--- src/rtl/gpu_mat_xfer.sv ---
`default_nettype none
// ============================================================================
//  Module   : gpu_mat_xfer
//  Brief    : Host-side initiator sequencing gpu_core vector LOAD/STORE and
//             column MUL commands.
//             Optional GPU_XFER_IDENT_EN turns op 11 into an identity fill.
//  Revision : 1.0  initial release
// ============================================================================
module gpu_mat_xfer #(
    parameter int MAT_COUNT = 4,
    localparam int MI = (MAT_COUNT > 1) ? $clog2(MAT_COUNT) : 1
) (
    input  logic          clk,
    input  logic          rst_n,
    input  logic          req_valid,
    output logic          req_ready,
    input  logic [1:0]    req_op,
    input  logic [MI-1:0] req_mat,
    input  logic [MI-1:0] req_dst,
    input  logic [MI-1:0] req_mul,
    input  logic [1:0]    req_vtype,
    input  logic          in_valid,
    output logic          in_ready,
    input  logic [63:0]   in_data,
    output logic          out_valid,
    input  logic          out_ready,
    output logic [63:0]   out_data,
    output logic          done,
    output logic [MI-1:0] gpu_dat_mat_idx,
    output logic [1:0]    gpu_dat_vector_type,
    output logic [1:0]    gpu_dat_vector_idx,
    output logic [63:0]   gpu_dat_in,
    input  logic [63:0]   gpu_dat_out,
    output logic          gpu_cyc,
    output logic          gpu_dat_we,
    output logic [15:0]   gpu_command,
    output logic          gpu_com_we
);

    typedef enum logic [2:0] {
        S_IDLE  = 3'd0,
        S_LOAD  = 3'd1,
        S_STORE = 3'd2,
        S_MUL   = 3'd3,
        S_IDENT = 3'd4,
        S_DONE  = 3'd5
    } state_t;

    state_t        r_state;
    logic [1:0]    r_vidx;
    logic [MI-1:0] r_mat;
    logic [MI-1:0] r_dst;
    logic [MI-1:0] r_mul;
    logic [1:0]    r_vtype;

    logic [1:0]    w_mat2;
    logic [1:0]    w_dst2;
    logic [1:0]    w_mul2;

    assign w_mat2 = 2'(r_mat);
    assign w_dst2 = 2'(r_dst);
    assign w_mul2 = 2'(r_mul);

    always_ff @(posedge clk or negedge rst_n) begin
        if (!rst_n) begin
            r_state <= S_IDLE;
            r_vidx  <= 2'd0;
            r_mat   <= '0;
            r_dst   <= '0;
            r_mul   <= '0;
            r_vtype <= 2'd0;
        end else begin
            case (r_state)
                S_IDLE: begin
                    if (req_valid) begin
                        r_mat   <= req_mat;
                        r_dst   <= req_dst;
                        r_mul   <= req_mul;
                        r_vtype <= req_vtype;
                        r_vidx  <= 2'd0;
                        case (req_op)
                            2'b00:   r_state <= S_LOAD;
                            2'b01:   r_state <= S_STORE;
                            2'b10:   r_state <= S_MUL;
`ifdef GPU_XFER_IDENT_EN
                            default: r_state <= S_IDENT;
`else
                            default: r_state <= S_DONE;
`endif
                        endcase
                    end
                end
                // vidx wraps back to 0 on the final beat, ready for the next op
                S_LOAD: begin
                    if (in_valid) begin
                        r_vidx <= r_vidx + 2'd1;
                        if (r_vidx == 2'd3) r_state <= S_DONE;
                    end
                end
                S_STORE: begin
                    if (out_ready) begin
                        r_vidx <= r_vidx + 2'd1;
                        if (r_vidx == 2'd3) r_state <= S_DONE;
                    end
                end
                S_MUL, S_IDENT: begin
                    r_vidx <= r_vidx + 2'd1;
                    if (r_vidx == 2'd3) r_state <= S_DONE;
                end
                S_DONE:  r_state <= S_IDLE;
                default: r_state <= S_IDLE;
            endcase
        end
    end

    // Strobes decode from the registered state so reset clears them at once
    always_comb begin
        req_ready           = (r_state == S_IDLE);
        done                = (r_state == S_DONE);
        in_ready            = 1'b0;
        out_valid           = 1'b0;
        out_data            = 64'd0;
        gpu_cyc             = 1'b0;
        gpu_dat_we          = 1'b0;
        gpu_dat_mat_idx     = '0;
        gpu_dat_vector_type = 2'd0;
        gpu_dat_vector_idx  = 2'd0;
        gpu_dat_in          = 64'd0;
        gpu_command         = 16'd0;
        gpu_com_we          = 1'b0;
        case (r_state)
            S_LOAD: begin
                gpu_cyc             = 1'b1;
                in_ready            = 1'b1;
                gpu_dat_we          = in_valid;
                gpu_dat_in          = in_data;
                gpu_dat_mat_idx     = r_mat;
                gpu_dat_vector_type = r_vtype;
                gpu_dat_vector_idx  = r_vidx;
            end
            S_STORE: begin
                gpu_cyc             = 1'b1;
                out_valid           = 1'b1;
                out_data            = gpu_dat_out;
                gpu_dat_mat_idx     = r_mat;
                gpu_dat_vector_type = r_vtype;
                gpu_dat_vector_idx  = r_vidx;
            end
            S_MUL: begin
                gpu_com_we  = 1'b1;
                gpu_command = {8'h00, w_mul2, w_dst2, w_mat2, r_vidx};
            end
`ifdef GPU_XFER_IDENT_EN
            S_IDENT: begin
                gpu_cyc             = 1'b1;
                gpu_dat_we          = 1'b1;
                gpu_dat_mat_idx     = r_mat;
                gpu_dat_vector_idx  = r_vidx;
                gpu_dat_in          = 64'h1000 << {r_vidx, 4'b0000};
            end
`endif
            default: ;
        endcase
    end

endmodule
`default_nettype wire

--- config.mk ---
export PLATFORM = asap7
export DESIGN_NAME = gpu_mat_xfer
export DESIGN_NICKNAME = d
export VERILOG_FILES = /design/src/rtl/gpu_mat_xfer.sv
export SDC_FILE = /design/constraint.sdc
export NUM_CORES = 1
export LEC_CHECK = 0
export BUFFER_PORTS_ARGS = -buffer_cell BUFx4_ASAP7_75t_R
export CORE_ASPECT_RATIO = 0.7
export CORE_MARGIN = 1
export CORE_UTILIZATION = 33
export CORNER = BC
export CTS_BUF_LIST = BUFx4_ASAP7_75t_R
export DETAILED_ROUTE_END_ITERATION = 6
export GPL_TIMING_DRIVEN = 1
export HOLD_SLACK_MARGIN = 15.0
export MAX_ROUTING_LAYER = M5
export PLACE_DENSITY = 0.95
export SLEW_MARGIN = 15
export SYNTH_ARGS = -nofsm -noshare
export SYNTH_HDL_FRONTEND = slang
export SYNTH_SLANG_ARGS = --single-unit
--- constraint.sdc ---
# times in ps, capacitances in fF
create_clock -name clk -period 180 [get_ports clk]
set_input_delay 9 -clock clk [delete_from_list [all_inputs] [get_ports clk]]
set_output_delay 9 -clock clk [all_outputs]
set_load 10 [all_outputs]
==> flow_metrics.tcl, run 1 <==
set metrics [dict create \
    status "aborted with a tool error" \
    haltStage "global routing" \
    toolErrorMsg "[ERROR DPL-0033] detailed placement checks failed during check placement." \
    die_h_um 9.335 \
    cts_sinks 13 \
    io-pin-count 300 \
    dpl.cell_count 595 \
    start_util_pct 34.68 \
    synthFlopType "DFFASRHQNx1" \
    yosysWarnings 1 \
    yosysSeqAreaShare_pct 19.43 \
    clock_path_buffers 2 \
    gp_congestion 0.6497 \
    cts_root_buf "BUFx4" \
    cts_buffers 3 \
    die_x_um 12.48 \
    rows 26 \
    netlist_area_um2 25.37 \
    synth_most_common_cell "AND2x2" \
    io_buffers 291 \
    synthTopCellsByArea "AND2x2, DFFASRHQNx1, NOR2x1, BUFx2, AO21x1" \
    worst_path_end_type "primary output" \
    syn_inst 246 \
    crit_endpoint "gpu_cyc" \
    grt_max_degree 19 \
    synthDistinctLibCells 26 \
    syn_area_per_cell_um2 0.1031 \
    htree_levels 1 \
    synthArstFlopShare_pct 100.0 \
    ys_seq_elements 13 \
    yosys.area.top_type "AND2x2" \
    synth_top_area_share_pct 45.17 \
    synthTopCellsByCount "AND2x2, NOR2x1, BUFx2" \
    dp_hpwl_um 1192 \
]
[metrics by stage]
stage          setup TNS [ps]  cell area [um2]  hold WS (ps)  setup WS (ps)  utilization [%]
3_3_place_gp                0            56.70         18.84          12.25            77.50
2_1_floorplan               0            26.20        -7.904          2.359                -
4_1_cts                 -1471            70.98         15.09         -16.22            97.01
3_5_place_dp                0            56.70         18.98          8.246            77.50
[repair_timing]
action	in CTS
resized for setup	288
gates cloned	5
endpoints found under the hold margin	23
setup endpoints to repair	147
hold buffers	32
setup buffers	6
pin swaps	32
[logic make-up after synthesis]
logic type	count (synthesis)	share of synthesized area, %
compound gates	14	5.920
xor+xnor	3	1.897
fa+ha+maj	1	0.5172
buf+inv	37	10.69
flops	13	19.43
other cells	2	0.3448
simple gates	176	61.21
==> inputs of run 2 (changes only) <==
Settings changed: CORE_ASPECT_RATIO 0.7 to not set, CORE_UTILIZATION 33 to 30, CTS_BUF_LIST BUFx4_ASAP7_75t_R to not set, HOLD_SLACK_MARGIN 15.0 to not set, MAX_ROUTING_LAYER M5 to not set, PLACE_DENSITY 0.95 to not set, PLACE_DENSITY_LB_ADDON set to 0.15.
==> flow_metrics.tcl, run 2 <==
set metrics [dict create \
    yosysWarnings 1 \
    drc 0 \
    clk_latency_ps 32 \
    worstPathMaxFanout 8 \
    synthTopCellsByCount "AND2x2, NOR2x1, BUFx2" \
    yosysSeqAreaShare_pct 19.43 \
    worst_slack_ps -23.50 \
    tightest_slew_ps 43.62 \
    final_common_cell "BUFx4" \
    end_kind "output port" \
    cts_sinks 13 \
    die_x_um 11.20 \
    vdd_drop_max_mv 16.88 \
    grt_pass1_vias 3705 \
    synthArstFlopShare_pct 100.0 \
    max_slew_margin_pct 86.37 \
    io_buffers 291 \
    gp_congestion 0.6032 \
    grt_overflow 0 \
    rows 33 \
    p_leak_nw 76.64 \
    clkSlewWorstSetupHoldPaths_ps 21 \
    die_h_um 11.20 \
    tns_ps -2602 \
    drv_cap 0 \
    start_kind "flip-flop" \
    finalCriticalPeriod_ps 203.5 \
    wl_per_cell_um 3.175 \
    top_register "r_state" \
    ys_seq_elements 13 \
    finalCritPeriodShare_pct 113.1 \
    finalWirelength_um 2035 \
    synthFlopType "DFFASRHQNx1" \
    netlist_area_um2 25.37 \
    holdWs_ps 1.043 \
    regArea_um2 4.928 \
    slew_violations 0 \
    die_area_um2 125.3 \
    final_layout_size_suffix_gt1_share_pct 84.87 \
    grt_pass1_wl_um 2224 \
    utilization_pct 96.22 \
    cts_root_buf "BUFx2" \
    multi_input_area_um2 22.16 \
    synthTopCellsByArea "AND2x2, DFFASRHQNx1, NOR2x1, BUFx2, AO21x1" \
    start_util_pct 31.20 \
    cts_buffers 3 \
    diodes 0 \
    criticalPathCategory "reg -> out" \
    yosys.area.top_type "AND2x2" \
    design.core.area_um2 81.31 \
    vias 4101 \
    cts_tree "done" \
    violations "setup timing" \
    ant_nets 0 \
    drtIter0Drc 73 \
    io-pin-count 300 \
    fin_skew_ps 2.750 \
    grt_usage_pct 14.67 \
    syn_area_per_cell_um2 0.1031 \
    clock_path_buffers 2 \
    dp_hpwl_um 1152 \
    firstDrtPassIters 4 \
    largest_register_ffs 3 \
    hold_class "in -> reg" \
    grt_max_degree 22 \
    synth_most_common_cell "AND2x2" \
    final.fill_count 133 \
    synth_top_area_share_pct 45.17 \
    worstPathRequired_ps 171 \
    setup_viol 157 \
    status "finished, violations left" \
    area_delta_synth_final_pct 208.4 \
    rsz0062_at_grt "yes" \
    hold_viol_final 0 \
    place_ws_ps 4.208 \
    fmax_ghz 4.914 \
    via_per_inst 6.398 \
    htree_levels 1 \
    cellPowerDensity_nw_per_um2 48110 \
    crit_arrival_ps 195 \
    nets 719 \
    final_cell_mix "BUFx4, BUFx6f, AND2x4" \
    synthDistinctLibCells 26 \
    power_mw 3.764 \
    syn_inst 246 \
]
-- run 2: cell counts after synthesis --
No cell type changed its count.
-- run 2: where the power goes --
| part | switching (mW) | internal [mW] |
|---|---|---|
| clock | 0.0401 | 0.0599 |
| sequential | 0.0706 | 0.191 |
| combinational | 1.83 | 1.58 |
-- run 2: timing repair --
item,4_1_cts,5_1_grt
cloned,10,4
hold buffers,11,0
gates resized for setup,343,128
hold endpoints to repair,22,0
pin swaps,14,15
setup endpoints to repair,147,153
setup buffers,4,6
-- run 2: layer usage --
layer / vias to the layer above / GRT usage [%] / routed length (um)
M4: 188 / 8.766 / 297
M3: 493 / 29.50 / 982
M5: 0 / 8.800 / 174
M7: - / 0 / 0
M2: 2050 / 25.11 / 581
M1: 1370 / - / -
M6: 0 / 0 / 0
-- run 2: area by class of cell --
class                           instances  share of cell area [%]
Tie cell                               21                   1.174
Inverter                                8                  0.5032
Tap cell                               66                   2.460
Clock buffer                            4                  0.5777
Multi-Input combinational cell        194                   28.33
Timing Repair Buffer                  335                   60.66
Sequential cell                        13                   6.299
-- run 2: final timing paths --
check | startpoint | slack [ps] | endpoint | cells after the start
max | r_state[0] | -24 | out_data[51] | 6
min | req_op[1] | 1 | r_state[2] | 3
max reg2reg | r_state[1] | -21 | r_vidx[0] | 8
min reg2reg | r_vidx[1] | 53 | r_vidx[1] | 1
max in group asynchronous | rst_n | 162 | r_vtype[1] | 3
min in group asynchronous | rst_n | 6 | r_mul[1] | 3
-- run 2: logic make-up (layout without fill, tap and decap cells) --
logic type,Yosys count,in the layout,share of synthesized area (%)
DFF,13,13,19.43
other,2,21,0.3448
adders and majority gates,1,1,0.5172
buffers and inverters,37,347,10.69
AOI/OAI and AO/OA,14,14,5.920
and+or+nand+nor,176,176,61.21
xor gates and xnor gates,3,3,1.897
-- run 2: metrics by stage --
| step | instances | area (um2) |
|---|---|---|
| final | 641 | 78.24 |
| after detailed placement | 603 | 56.53 |
| after floorplan | 265 | 26.20 |
| after global routing | 641 | 78.24 |
| after global placement | 603 | 56.53 |
| after CTS | 632 | 70.28 |
-- run 2: worst max-delay path, stage by stage, from the launching register on --
cell         delay [ps]
DFFASRHQNx1          47
BUFx3                19
AND3x4               26
BUFx3                18
BUFx6f               16
AND2x4               15
BUFx6f               15
Power figures use the tool's default switching activity.
